$ cat config.mk
export PLATFORM = ihp-sg13g2
export DESIGN_NAME = receive_controller
export DESIGN_NICKNAME = d
export VERILOG_FILES = /design/src/rtl/uart_pkg.sv /design/src/rtl/rx_parity_check.sv /design/src/rtl/receive_controller.sv
export SDC_FILE = /design/constraint.sdc
export NUM_CORES = 1
export LEC_CHECK = 0
export BUFFER_PORTS_ARGS = -buffer_cell sg13g2_buf_2
export CAP_MARGIN = 20
export CORE_MARGIN = 20
export CORE_UTILIZATION = 62
export DETAILED_ROUTE_END_ITERATION = 10
export HOLD_SLACK_MARGIN = 0.05
export PLACE_DENSITY = 0.93
export SLEW_MARGIN = 15
export SYNTH_ARGS = -nofsm -noshare
export SYNTH_HDL_FRONTEND = slang
export SYNTH_SLANG_ARGS = --single-unit
export TNS_END_PERCENT = 100
$ cat constraint.sdc
create_clock -name pclk -period 3.5 [get_ports pclk]
set_input_delay 0.175 -clock pclk [delete_from_list [all_inputs] [get_ports pclk]]
set_output_delay 0.175 -clock pclk [all_outputs]
set_load 0.05 [all_outputs]
$ cat src/rtl/uart_pkg.sv
// Shared types and constants for the UART receive path.
package uart_pkg;

    localparam int unsigned DATA_MAX = 8;
    localparam int unsigned SHIFT_W  = DATA_MAX + 1;

    localparam logic [1:0] WLS_5 = 2'b00;
    localparam logic [1:0] WLS_6 = 2'b01;
    localparam logic [1:0] WLS_7 = 2'b10;
    localparam logic [1:0] WLS_8 = 2'b11;

    typedef enum logic [1:0] {
        IDLE,
        START,
        BITS
    } rx_state_e;

    function automatic logic [3:0] data_bits(input logic [1:0] wls);
        return 4'd5 + {2'b00, wls};
    endfunction

endpackage

$ cat src/rtl/rx_parity_check.sv
// Combinational parity checker for one received character (normal or stick parity).
module rx_parity_check (
    input  logic [7:0] data_i,
    input  logic       pbit_i,
    input  logic [1:0] wls_i,
    input  logic       eps_i,
    input  logic       sp_i,
    output logic       parity_err_o
);
    import uart_pkg::*;

    logic data_xor;

    always_comb begin
        data_xor = 1'b0;
        unique case (wls_i)
            WLS_5: data_xor = ^data_i[4:0];
            WLS_6: data_xor = ^data_i[5:0];
            WLS_7: data_xor = ^data_i[6:0];
            WLS_8: data_xor = ^data_i[7:0];
            default: data_xor = 1'b0;
        endcase
    end

    // Stick parity ignores the data; the bit must simply equal ~eps.
    assign parity_err_o = sp_i ? (pbit_i != ~eps_i) : ((data_xor ^ pbit_i) != ~eps_i);

endmodule

$ cat src/rtl/receive_controller.sv
// UART receive sequencer: start detect, LSB-first shift-in, and per-frame
// parity/framing/break checking with a registered one-cycle rx_valid.
module receive_controller #(
    parameter int unsigned DATA_MAX = uart_pkg::DATA_MAX,
    parameter int unsigned SHIFT_W  = uart_pkg::SHIFT_W
) (
    input  logic                pclk,
    input  logic                presetn,
    input  logic                rxd,
    input  logic                sample_edge,
    input  logic                receive_done,
    input  logic [1:0]          wls,
    input  logic                pen,
    input  logic                eps,
    input  logic                sp,
    output logic                sample_restart,
    output logic                receive_frame_counter_en,
    output logic                receive_frame_counter_clear,
    output logic [DATA_MAX-1:0] rx_data,
    output logic                rx_valid,
    output logic                parity_err,
    output logic                framing_err,
    output logic                break_int
);
    import uart_pkg::*;

    localparam logic [3:0] ShiftW4 = 4'(SHIFT_W);

    rx_state_e           state_q;
    logic [SHIFT_W-1:0]  shreg_q;
    logic                rxd_q;
    logic                restart_q;
    logic                clear_q;
    logic [DATA_MAX-1:0] rx_data_q;
    logic                rx_valid_q;
    logic                parity_err_q;
    logic                framing_err_q;
    logic                break_q;

    logic [3:0]          dbits;
    logic [3:0]          width;
    logic [3:0]          shamt;
    logic [SHIFT_W-1:0]  aligned;
    logic [DATA_MAX-1:0] mask;
    logic [DATA_MAX-1:0] data_w;
    logic                pbit;
    logic                perr_raw;
    logic                perr_w;
    logic                break_w;

    // Frame bits sit in the top W positions of the shift register after W shifts.
    assign dbits   = data_bits(wls);
    assign width   = dbits + {3'b000, pen};
    assign shamt   = ShiftW4 - width;
    assign aligned = shreg_q >> shamt;
    assign mask    = ~({DATA_MAX{1'b1}} << dbits);
    assign data_w  = aligned[DATA_MAX-1:0] & mask;
    assign pbit    = pen & shreg_q[SHIFT_W-1];

    rx_parity_check u_parity (
        .data_i       (data_w),
        .pbit_i       (pbit),
        .wls_i        (wls),
        .eps_i        (eps),
        .sp_i         (sp),
        .parity_err_o (perr_raw)
    );

    assign perr_w  = pen & perr_raw;
    assign break_w = (data_w == '0) & (~pen | ~pbit) & ~rxd;

    always_ff @(posedge pclk or negedge presetn) begin
        if (!presetn) begin
            state_q       <= IDLE;
            shreg_q       <= '0;
            rxd_q         <= 1'b1;
            restart_q     <= 1'b0;
            clear_q       <= 1'b0;
            rx_data_q     <= '0;
            rx_valid_q    <= 1'b0;
            parity_err_q  <= 1'b0;
            framing_err_q <= 1'b0;
            break_q       <= 1'b0;
        end else begin
            rxd_q      <= rxd;
            restart_q  <= 1'b0;
            rx_valid_q <= 1'b0;
            unique case (state_q)
                IDLE: begin
                    clear_q <= 1'b1;
                    // Falling edge only, so a line stuck low cannot retrigger.
                    if (rxd_q && !rxd) begin
                        state_q   <= START;
                        restart_q <= 1'b1;
                    end
                end
                START: begin
                    clear_q <= 1'b1;
                    if (sample_edge) begin
                        if (rxd) begin
                            state_q <= IDLE;
                        end else begin
                            state_q <= BITS;
                            clear_q <= 1'b0;
                        end
                    end
                end
                BITS: begin
                    clear_q <= 1'b0;
                    if (receive_done) begin
                        state_q       <= IDLE;
                        clear_q       <= 1'b1;
                        rx_data_q     <= data_w;
                        parity_err_q  <= perr_w;
                        framing_err_q <= ~rxd;
                        break_q       <= break_w;
                        rx_valid_q    <= 1'b1;
                    end else if (sample_edge) begin
                        shreg_q <= {rxd, shreg_q[SHIFT_W-1:1]};
                    end
                end
                default: state_q <= IDLE;
            endcase
        end
    end

    assign sample_restart              = restart_q;
    assign receive_frame_counter_en    = (state_q == BITS) & sample_edge & ~receive_done;
    assign receive_frame_counter_clear = clear_q;
    assign rx_data                     = rx_data_q;
    assign rx_valid                    = rx_valid_q;
    assign parity_err                  = parity_err_q;
    assign framing_err                 = framing_err_q;
    assign break_int                   = break_q;

endmodule
==> flow_summary_export.csv, run 1 <==
group,metric,value,unit
setup_path,path_max_fanout,8,
synth,synth_commonest_cells,"dfrbpq_1 (26), mux2_1 (21), nand2_1 (17)",
global_route,use_metal3,8.83,%
power_and_ir_drop,power_density,253,mW/mm²
setup_path,cp_slowest_cell,"buf_1",
synth,synth_most_common_cell,"dfrbpq_1",
routing,postRouteAntennaNets,0,
clocking,cts_tree,"done",
routing,viasPerCell,6.46,
timing,setup_viol,0,
global_route,grt_pass1_wl,8240,µm
clocking,clkSinkCount,26,
timing,drv_slew,0,
synth,ys_seq_area_share,42.1,%
synth,syn_inst,178,
clocking,hold_buffers,0,
synth,ys_dominant_reg_cell,"dfrbpq_1",
timing,worst_clock_skew,4.05,ps
final_layout,stdcell_area,0.00327,mm²
synth,synth.largest_area_cell,"dfrbpq_1",
run_status,outcome,"finished clean",
global_route,grt_pass1_vias,1378,
global_route,antenna_found_initial,0,
setup_path,crit_chain,"buf_2, buf_1, buf_1, nand2b_1, and2_1, a221oi_1, or3_1, or3_1, and4_1, nor3_1, nand3b_1",
floorplanning,die_area,0.0121,mm²
final_layout,layout-drive-gt1-share,19.6,%
routing,drt-initial-drc-count,143,
synth,synth_area_leaders,"dfrbpq_1 (42%), mux2_1 (13%), mux2_2 (5.3%), o21ai_1 (4.5%), nand2_1 (4.1%)",
global_route,grt_usage,5.93,%
timing,fin_tns_setup,0,ps
timing,final.period_utilization,44.9,%
routing,drtPass1Iterations,4,
placed_design,portBuffers,24,
timing,fmax,637,MHz
clocking,clk_latency,190,ps
setup_path,worst_path_largest_cell_delay,210,ps
run,maxCapViolations,0,
timing,fin_crit,1570,ps
clocking,cts_max_level,2,
clocking,clkTransAtPathRegs,50,ps
timing,rsz0062_at_grt,"no",
final_layout,seqCellArea,0.00127,mm²
synth,synth_area,0.00303,mm²
clocking,clock_path_buffers,2,
final_layout,diodes,0,
clocking,postCtsSetupRepairBufs,0,
placed_design,place_hpwl,3970,µm
routing,route.vias.total,1382,
final_layout,fin_nets,224,
placed_design,gp_congestion,0.484,
setup_path,start_kind,"primary input",
placed_design,placed_cell_area,0.00318,mm²
setup_path,crit_arrival,1640,ps
routing,wl_per_cell,23.4,µm
clocking,cts_resized,0,
routing,drc,0,
routing,drt_wl_total,5000,µm
setup_path,critPathKind,"in2reg",
floorplanning,dieHeight,110,µm
global_route,grt_max_degree,9,
timing,fanout_violations,0,
synth,ys_warn_count,1,
synth,synth_nets,188,
setup_path,critPathCaptureType,"flip-flop",
power_and_ir_drop,ir_drop,0.00160,V
global_route,overflow,0,
hold_path,hp-class,"in2reg",
floorplanning,initial_core_util,67.7,%
timing,worst_pin_slew,241,ps
floorplanning,rows,17,
synth,yosys_register_bits,26,
global_route,use_metal4,0,%
floorplanning,core,0.00447,mm²
synth,synth.avg_cell_area,17.0,µm²
final_layout,multi_input_area,0.00154,mm²
global_route,use_metal2,15.8,%
floorplanning,design.portCount,25,
power_and_ir_drop,leakage,94.8,nW
final_layout,nFillCells,203,
final_layout,syn2layout_area_growth,7.91,%
synth,synth_cell_types,31,
timing,slew-limit-headroom,90.4,%
synth,synth.top_cell.area_share,42.1,%
floorplanning,taps,0,
global_route,grt.busiest_layer,"Metal2",
clocking,cts_root_buffer,"buf_4",
floorplanning,die_x,110,µm
setup_path,cp.required,3570,ps
timing,finalHoldViolCount,0,
clocking,cts-buffers-inserted,5,
[cells by family (layout without fill, tap and decap cells)]
group	after synthesis	after routing	share of synthesized area, %
AO/OA/AOI/OAI	36	36	12.0
buffers and inverters	17	53	6.95
flip-flops	26	26	42.1
AND/OR/NAND/NOR	69	69	20.6
XOR/XNOR	1	1	0.480
multiplexers	29	29	17.9
[power by group]
part / total (mW) / switching (mW) / internal [mW]
clock network: 0.119 / 0.0646 / 0.0546
registers: 0.488 / 0.0200 / 0.467
logic: 0.219 / 0.137 / 0.0819
[routing by layer]
| layer | vias up | wire length, µm |
|---|---|---|
| Metal4 | 0 | 86 |
| Metal2 | 645 | 2770 |
| Metal3 | 26 | 2140 |
| Metal5 | - | 0 |
| Metal1 | 711 | - |
[cell usage in the layout (no fill, tap or decap)]
master / count
nor2_1: 12
nand2_1: 17
and4_1: 2
and2_1: 5
a221oi_1: 1
mux2_2: 8
nand2b_1: 8
and3_1: 2
inv_1: 8
dfrbpq_1: 26
a21o_1: 7
a21oi_1: 9
nand3b_1: 2
a22oi_1: 4
buf_4: 5
buf_1: 14
or3_1: 3
nor2_2: 1
buf_2: 24
nand3_1: 4
xor2_1: 1
nor4_1: 3
nor2b_1: 4
o21ai_1: 15
or2_2: 2
nand4_1: 1
mux2_1: 21
nor3_1: 3
inv_2: 2
[registers in the layout, summed over array words and instances, names as in the netlist]
signal and flops:
framing_err 1, parity_err 1, rx_valid 1, rxd_q 1
shreg_q 9, rx_data 8, sample_restart 1, break_int 1
receive_frame_counter_clear 1, state_q 2
[path summary, 6_finish.rpt]
check	cells after the start	slack, ps	from	end
max	11	1930	pen	parity_err
min	2	130	rxd	rxd_q
max reg2reg	9	1980	shreg_q[8]	parity_err
min reg2reg	1	270	rxd_q	sample_restart
max in group asynchronous	3	2770	presetn	rx_data[6]
min in group asynchronous	1	180	presetn	shreg_q[4]
[stage by stage]
| step | total power [mW] | utilization, % | instances | hold slack [ps] | setup slack, ps |
|---|---|---|---|---|---|
| 2_1_floorplan | 0.656 | - | 178 | 230 | 2180 |
| 6_report | 0.825 | 73.0 | 214 | 135 | 1930 |
| 4_1_cts | 0.827 | 73.0 | 214 | 129 | 1960 |
| 3_5_place_dp | 0.712 | 71.2 | 207 | 248 | 1750 |
| 5_1_grt | 0.856 | 73.0 | 214 | 139 | 1850 |
| 3_3_place_gp | 0.703 | 71.2 | 207 | 243 | 1870 |
[final cells by class]
type | count | area share [%]
Sequential cell | 26 | 39.0
Clock buffer | 5 | 2.22
Multi-Input combinational cell | 135 | 47.2
Clock inverter | 2 | 0.333
Inverter | 8 | 1.44
Timing Repair Buffer | 38 | 9.78
[worst max-delay path, delay by kind of cell]
family,cells,cell delay (ps)
compound gates,1,150
buf+inv,3,520
simple gates,7,790
No activity file was read; power rests on OpenSTA's default activity.
==> run 2, diff against run 1 <==
--- a/config.mk
+++ b/config.mk
@@ -8,10 +8,10 @@
 export BUFFER_PORTS_ARGS = -buffer_cell sg13g2_buf_2
 export CAP_MARGIN = 20
 export CORE_MARGIN = 20
-export CORE_UTILIZATION = 62
+export CORE_UTILIZATION = 58
 export DETAILED_ROUTE_END_ITERATION = 10
 export HOLD_SLACK_MARGIN = 0.05
-export PLACE_DENSITY = 0.93
+export PLACE_DENSITY = 0.88
 export SLEW_MARGIN = 15
 export SYNTH_ARGS = -nofsm -noshare
 export SYNTH_HDL_FRONTEND = slang
==> constraint.sdc (replaced) <==
create_clock -name pclk -period 1.61 [get_ports pclk]
set_input_delay 0.0805 -clock pclk [delete_from_list [all_inputs] [get_ports pclk]]
set_output_delay 0.0805 -clock pclk [all_outputs]
set_load 0.05 [all_outputs]
==> flow_summary_export.csv, run 2 (same netlist as run 1, synthesis figures left out) <==
group,metric,value,unit
run_status,outcome,"finished clean",
timing,fanout_violations,0,
clocking,clkTransAtPathRegs,50,ps
floorplanning,die_x,112,µm
run,maxCapViolations,0,
routing,drt_wl_total,5210,µm
routing,viasPerCell,6.33,
final_layout,syn2layout_area_growth,9.47,%
routing,drt-initial-drc-count,97,
power_and_ir_drop,switching_power,474,µW
clocking,cts_root_buffer,"buf_4",
floorplanning,initial_core_util,61.8,%
floorplanning,dieHeight,112,µm
routing,postRouteAntennaNets,0,
routing,drc,0,
clocking,clk_latency,200,ps
power_and_ir_drop,swShare,26.5,%
final_layout,regMostFlops,"shreg_q",
global_route,overflow,0,
timing,fmax,677,MHz
timing,setup_viol,0,
timing,drv_slew,0,
timing,fin_tns_setup,0,ps
setup_path,cp.required,1680,ps
setup_path,start_kind,"flip-flop",
floorplanning,design.portCount,25,
global_route,grt_max_degree,9,
routing,route.vias.total,1386,
setup_path,critPathCaptureType,"flip-flop",
timing,finalHoldViolCount,0,
setup_path,cp_slowest_cell,"dfrbpq_1",
timing,slew-limit-headroom,91.2,%
final_layout,fin_nets,229,
power_and_ir_drop,leakage,118,nW
clocking,cts-buffers-inserted,5,
global_route,grt_pass1_wl,8470,µm
placed_design,portBuffers,24,
setup_path,crit_arrival,1550,ps
floorplanning,rows,18,
power_and_ir_drop,p_clk_share,14.0,%
power_and_ir_drop,internal-power,1.32,mW
routing,drtPass1Iterations,4,
clocking,cts_max_level,2,
placed_design,gp_congestion,0.483,
power_and_ir_drop,ir_drop,0.00390,V
placed_design,place_hpwl,4210,µm
final_layout,diodes,0,
setup_path,path_max_fanout,5,
final_layout,nFillCells,242,
final_layout,layout-drive-gt1-share,19.6,%
power_and_ir_drop,pwr-share-seq,59.7,%
final_layout,largest_reg_flops,9,
global_route,grt_usage,6.04,%
timing,fin_crit,1480,ps
routing,wl_per_cell,23.8,µm
floorplanning,core,0.00490,mm²
final_layout,final_cell_mix,"dfrbpq_1 (26), buf_2 (25), mux2_1 (21), nand2_1 (17), buf_1 (17)",
setup_path,critPathKind,"reg2reg",
final_layout,stdcell_area,0.00331,mm²
final_layout,layout_commonest_cell,"dfrbpq_1",
clocking,postCtsSetupRepairBufs,0,
timing,worst_clock_skew,3.81,ps
setup_path,worst_path_largest_cell_delay,220,ps
clocking,hold_buffers,1,
setup_path,crit_top_cell,"o21ai_1",
timing,worst_pin_slew,220,ps
floorplanning,taps,0,
clocking,cts_resized,0,
setup_path,crit_chain,"mux2_1, o21ai_1, nor2b_1, mux2_2, o21ai_1, and4_1, nor3_1, nand3b_1",
hold_path,hp-class,"in2reg",
clocking,cts_tree,"done",
floorplanning,die_area,0.0126,mm²
power_and_ir_drop,power_density,540,mW/mm²
placed_design,placed_cell_area,0.00321,mm²
power_and_ir_drop,combPwrFrac,26.3,%
timing,final.period_utilization,91.7,%
global_route,antenna_found_initial,0,
clocking,clock_path_buffers,2,
clocking,clkSinkCount,26,
timing,rsz0062_at_grt,"no",
global_route,grt_pass1_vias,1390,
-- run 2: cell types whose count changed in the layout (fill, tap and decap cells not counted), sizes merged --
cell | previous run | this run
buf | 43 | 47
dlygate4sd3 | 0 | 1
-- run 2: worst paths after layout --
kind	slack [ps]	from	depth (start not counted)	to
setup / recovery	130	shreg_q[1]	8	parity_err
hold / removal	110	sample_edge	3	state_q[0]
setup reg to reg	130	shreg_q[1]	8	parity_err
hold reg to reg	260	rxd_q	1	sample_restart
max in group asynchronous	1180	presetn	2	receive_frame_counter_clear
min in group asynchronous	140	presetn	1	rx_data[3]
-- run 2: power groups by stage --
stage | registers (mW) | clock network, mW | logic [mW]
finish | 1.07 | 0.251 | 0.471
global route | 1.08 | 0.281 | 0.509
CTS | 1.07 | 0.258 | 0.473
detailed placement | 1.08 | 0 | 0.470
global placement | 1.08 | 0 | 0.457
floorplan | 1.20 | 0 | 0.231
-- run 2: worst max-delay path, delay by kind of cell, from the launching register on --
family	cells	cell delay [ps]
and+or+nand+nor	4	510
muxes	2	330
DFF	1	220
AOI/OAI and AO/OA	2	290
-- run 2: per-stage QoR --
step                      power [mW]  hold WS (ps)  setup slack, ps  std cells  util, %
after detailed placement        1.55           240             29.0        211     65.6
after global routing            1.87           105             43.4        219     67.6
after floorplan                 1.43           141              365        178        -
after global placement          1.53           238              155        211     65.6
after CTS                       1.80           104              144        219     67.6
final                           1.79           111              133        219     67.6
-- run 2: final cells by class --
| type | instances | area, µm² | share of cell area (%) |
|---|---|---|---|
| Multi-Input combinational cell | 135 | 1540 | 46.5 |
| Sequential cell | 26 | 1270 | 38.4 |
| Timing Repair Buffer | 43 | 367 | 11.1 |
| Clock buffer | 5 | 72.6 | 2.19 |
| Inverter | 8 | 47.2 | 1.42 |
| Clock inverter | 2 | 10.9 | 0.329 |
-- run 2: per-layer routing --
layer	track usage (%)	share of wire (%)	wire [µm]	vias to the layer above
Metal3	8.46	41	2140	39
Metal2	16.7	55	2870	624
Metal5	0	0	0	-
Metal4	0.156	3.8	196	0
Metal1	-	-	-	723
==> run 3, diff against run 2 <==
--- a/config.mk
+++ b/config.mk
@@ -5,13 +5,14 @@
 export SDC_FILE = /design/constraint.sdc
 export NUM_CORES = 1
 export LEC_CHECK = 0
+export ABC_AREA = 1
 export BUFFER_PORTS_ARGS = -buffer_cell sg13g2_buf_2
-export CAP_MARGIN = 20
+export CAP_MARGIN = 30
 export CORE_MARGIN = 20
-export CORE_UTILIZATION = 58
+export CORE_UTILIZATION = 56
 export DETAILED_ROUTE_END_ITERATION = 10
 export HOLD_SLACK_MARGIN = 0.05
-export PLACE_DENSITY = 0.88
+export PLACE_DENSITY = 0.86
 export SLEW_MARGIN = 15
 export SYNTH_ARGS = -nofsm -noshare
 export SYNTH_HDL_FRONTEND = slang
==> flow_summary_export.csv, run 3 <==
group,metric,value,unit
run_status,outcome,"finished clean",
clocking,clkTransAtPathRegs,90,ps
setup_path,r2r_slack,160,ps
clocking,cts_tree,"done",
setup_path,startpoint,"shreg_q[5]",
timing,whs,86.4,ps
clocking,clock_path_buffers,2,
clocking,clk_latency,220,ps
routing,drc,0,
final_layout,diodes,0,
synth,synth_cell_types,23,
setup_path,worst_path_largest_cell_delay,220,ps
timing,slew-limit-headroom,88.2,%
routing,drtPass1Iterations,4,
final_layout,final_cell_mix,"nand2_1 (45), nand3_1 (31), buf_2 (29), dfrbpq_1 (26), inv_1 (20)",
setup_path,crit_arrival,1540,ps
floorplanning,design.portCount,25,
synth,synth_xor_area_share,2.15,%
timing,final.period_utilization,89.9,%
placed_design,gp_congestion,0.482,
global_route,grt_pass1_vias,1358,
power_and_ir_drop,ir_drop,0.00740,V
placed_design,portBuffers,24,
routing,viasPerCell,6.17,
routing,route.vias.total,1432,
floorplanning,dieHeight,109,µm
floorplanning,initial_core_util,60.9,%
timing,fanout_violations,0,
setup_path,critical_path_buf_inv_count,1,
setup_path,critPathKind,"reg2reg",
routing,drt-initial-drc-count,98,
synth,synth.avg_cell_area,14.1,µm²
timing,fmax,691,MHz
run,maxCapViolations,0,
timing,worst_clock_skew,14.3,ps
synth,ys_dominant_reg_cell,"dfrbpq_1",
timing,drv_slew,0,
synth,muxShareOfSynthArea,2.01,%
routing,drt_wl_total,5030,µm
setup_path,crit_chain,"inv_1, nand3_1, nand3_1, nand3_1, xnor2_1, xnor2_1, a21oi_1, nand2_1, nand2_1, nand3_1, nand2_1",
placed_design,place_hpwl,4150,µm
timing,rsz0062_at_grt,"no",
final_layout,stdcell_count,232,
floorplanning,die_x,109,µm
power_and_ir_drop,total_power,2.35,mW
setup_path,critPathCaptureType,"flip-flop",
clocking,clkSinkCount,26,
setup_path,cp_top_family,"simple AND/OR/NAND/NOR gates",
routing,postRouteAntennaNets,0,
final_layout,nFillCells,220,
timing,worst_pin_slew,295,ps
timing,fin_tns_setup,0,ps
floorplanning,core,0.00444,mm²
timing,setup_viol,0,
synth,synth_most_common_cell,"nand2_1",
global_route,use_metal2,16.3,%
setup_path,path_max_fanout,3,
timing,finalHoldViolCount,0,
synth,synth_compound_area_share,6.85,%
setup_path,start_kind,"flip-flop",
floorplanning,taps,0,
power_and_ir_drop,power_density,770,mW/mm²
clocking,cts_root_buffer,"buf_2",
timing,fin_crit,1450,ps
global_route,grt_pass1_wl,8210,µm
setup_path,crit_top_cell,"nand3_1",
synth,synthSimpleGateAreaFrac,36.2,%
clocking,cts_max_level,2,
power_and_ir_drop,leakage,104,nW
synth,ys_seq_area_share,47.1,%
final_layout,largest_reg_flops,9,
setup_path,r2r_end,"parity_err",
hold_path,hp-class,"in2async",
final_layout,layout_commonest_cell,"nand2_1",
setup_path,r2r_start,"shreg_q[5]",
global_route,overflow,0,
global_route,antenna_found_initial,0,
clocking,cts_resized,0,
routing,wl_per_cell,21.7,µm
floorplanning,rows,17,
synth,yosys_register_bits,26,
setup_path,r2r_cells,11,
synth,synth.top_cell.area_share,47.1,%
setup_path,cp.required,1700,ps
synth,synth_comb_area_leader,"simple AND/OR/NAND/NOR gates",
global_route,grt.busiest_layer,"Metal2",
synth,synth.largest_area_cell,"dfrbpq_1",
floorplanning,die_area,0.0120,mm²
global_route,use_metal4,0,%
synth,synth_commonest_cells,"nand2_1 (45), nand3_1 (31), dfrbpq_1 (26)",
placed_design,dp.cells,224,
global_route,grt_usage,5.98,%
global_route,use_metal3,8.60,%
synth,synth_nets,202,
final_layout,layout-drive-gt1-share,21.1,%
final_layout,regMostFlops,"shreg_q",
setup_path,cp_slowest_cell,"dfrbpq_1",
final_layout,fin_nets,242,
global_route,grt_max_degree,9,
synth,synth_area_leaders,"dfrbpq_1 (47%), nand2_1 (12%), nand3_1 (10%), nand2_2 (5.2%), nor2_1 (3.8%)",
final_layout,syn2layout_area_growth,12.9,%
synth,syn_inst,192,
clocking,cts-buffers-inserted,5,
synth,synth_area,0.00270,mm²
synth,ys_warn_count,1,
run 3: cell count changes after synthesis, sizes merged, moves of 4 or more:
cell    change
and2        -5
a21o        -6
nand3      +27
mux2       -26
nand2b      -5
a22oi       -4
nand2      +41
inv        +14
o21ai       -7
buf         -7
run 3: metal layers:
layer	share of wire, %	wire (µm)	vias up
Metal1	-	-	723
Metal2	53	2670	644
Metal3	41	2060	65
Metal4	5.9	296	0
Metal5	0	0	-
run 3: kinds of logic (layout without fill, tap and decap cells):
kind of cell	after synthesis	count (layout)
compound gates	20	20
flops	26	26
mux	3	3
buf+inv	24	64
simple gates	115	115
xor+xnor	4	4
run 3: worst max path at each step:
| stage | end | slack, ps | cells after the start |
|---|---|---|---|
| finish | parity_err | 160 | 11 |
| detailed placement | parity_err | 70 | 14 |
| global placement | parity_err | 150 | 14 |
| CTS | parity_err | 180 | 11 |
| global route | parity_err | 10 | 13 |
| floorplan | shreg_q[0] | 430 | 6 |
run 3: final cells by class:
class / count / area (µm²) / share of cell area, %
multi-input combinational: 142 / 1280 / 41.9
sequential: 26 / 1270 / 41.7
timing repair buffer: 35 / 307 / 10.0
inverter: 22 / 138 / 4.52
clock buffer: 5 / 45.4 / 1.49
clock inverter: 2 / 10.9 / 0.357
run 3: power by group:
part	internal, mW	switching [mW]	total, mW
clock	0.0665	0.140	0.207
sequential	1.19	0.107	1.30
combinational	0.284	0.562	0.846
total	1.54	0.809	2.35
run 3: through the flow:
step           area [µm²]  utilization [%]  setup WS, ps
2_1_floorplan        2700                -           430
3_3_place_gp         2980             67.1           152
3_5_place_dp         2980             67.1          69.0
4_1_cts              3050             68.7           180
5_1_grt              3050             68.7          11.0
6_report             3050             68.7           163
run 3: timing repair:
action	4_1_cts	5_1_grt
hold buffers	1	0
setup endpoints to repair	0	0
setup buffers	0	0
hold endpoints to repair	3	0
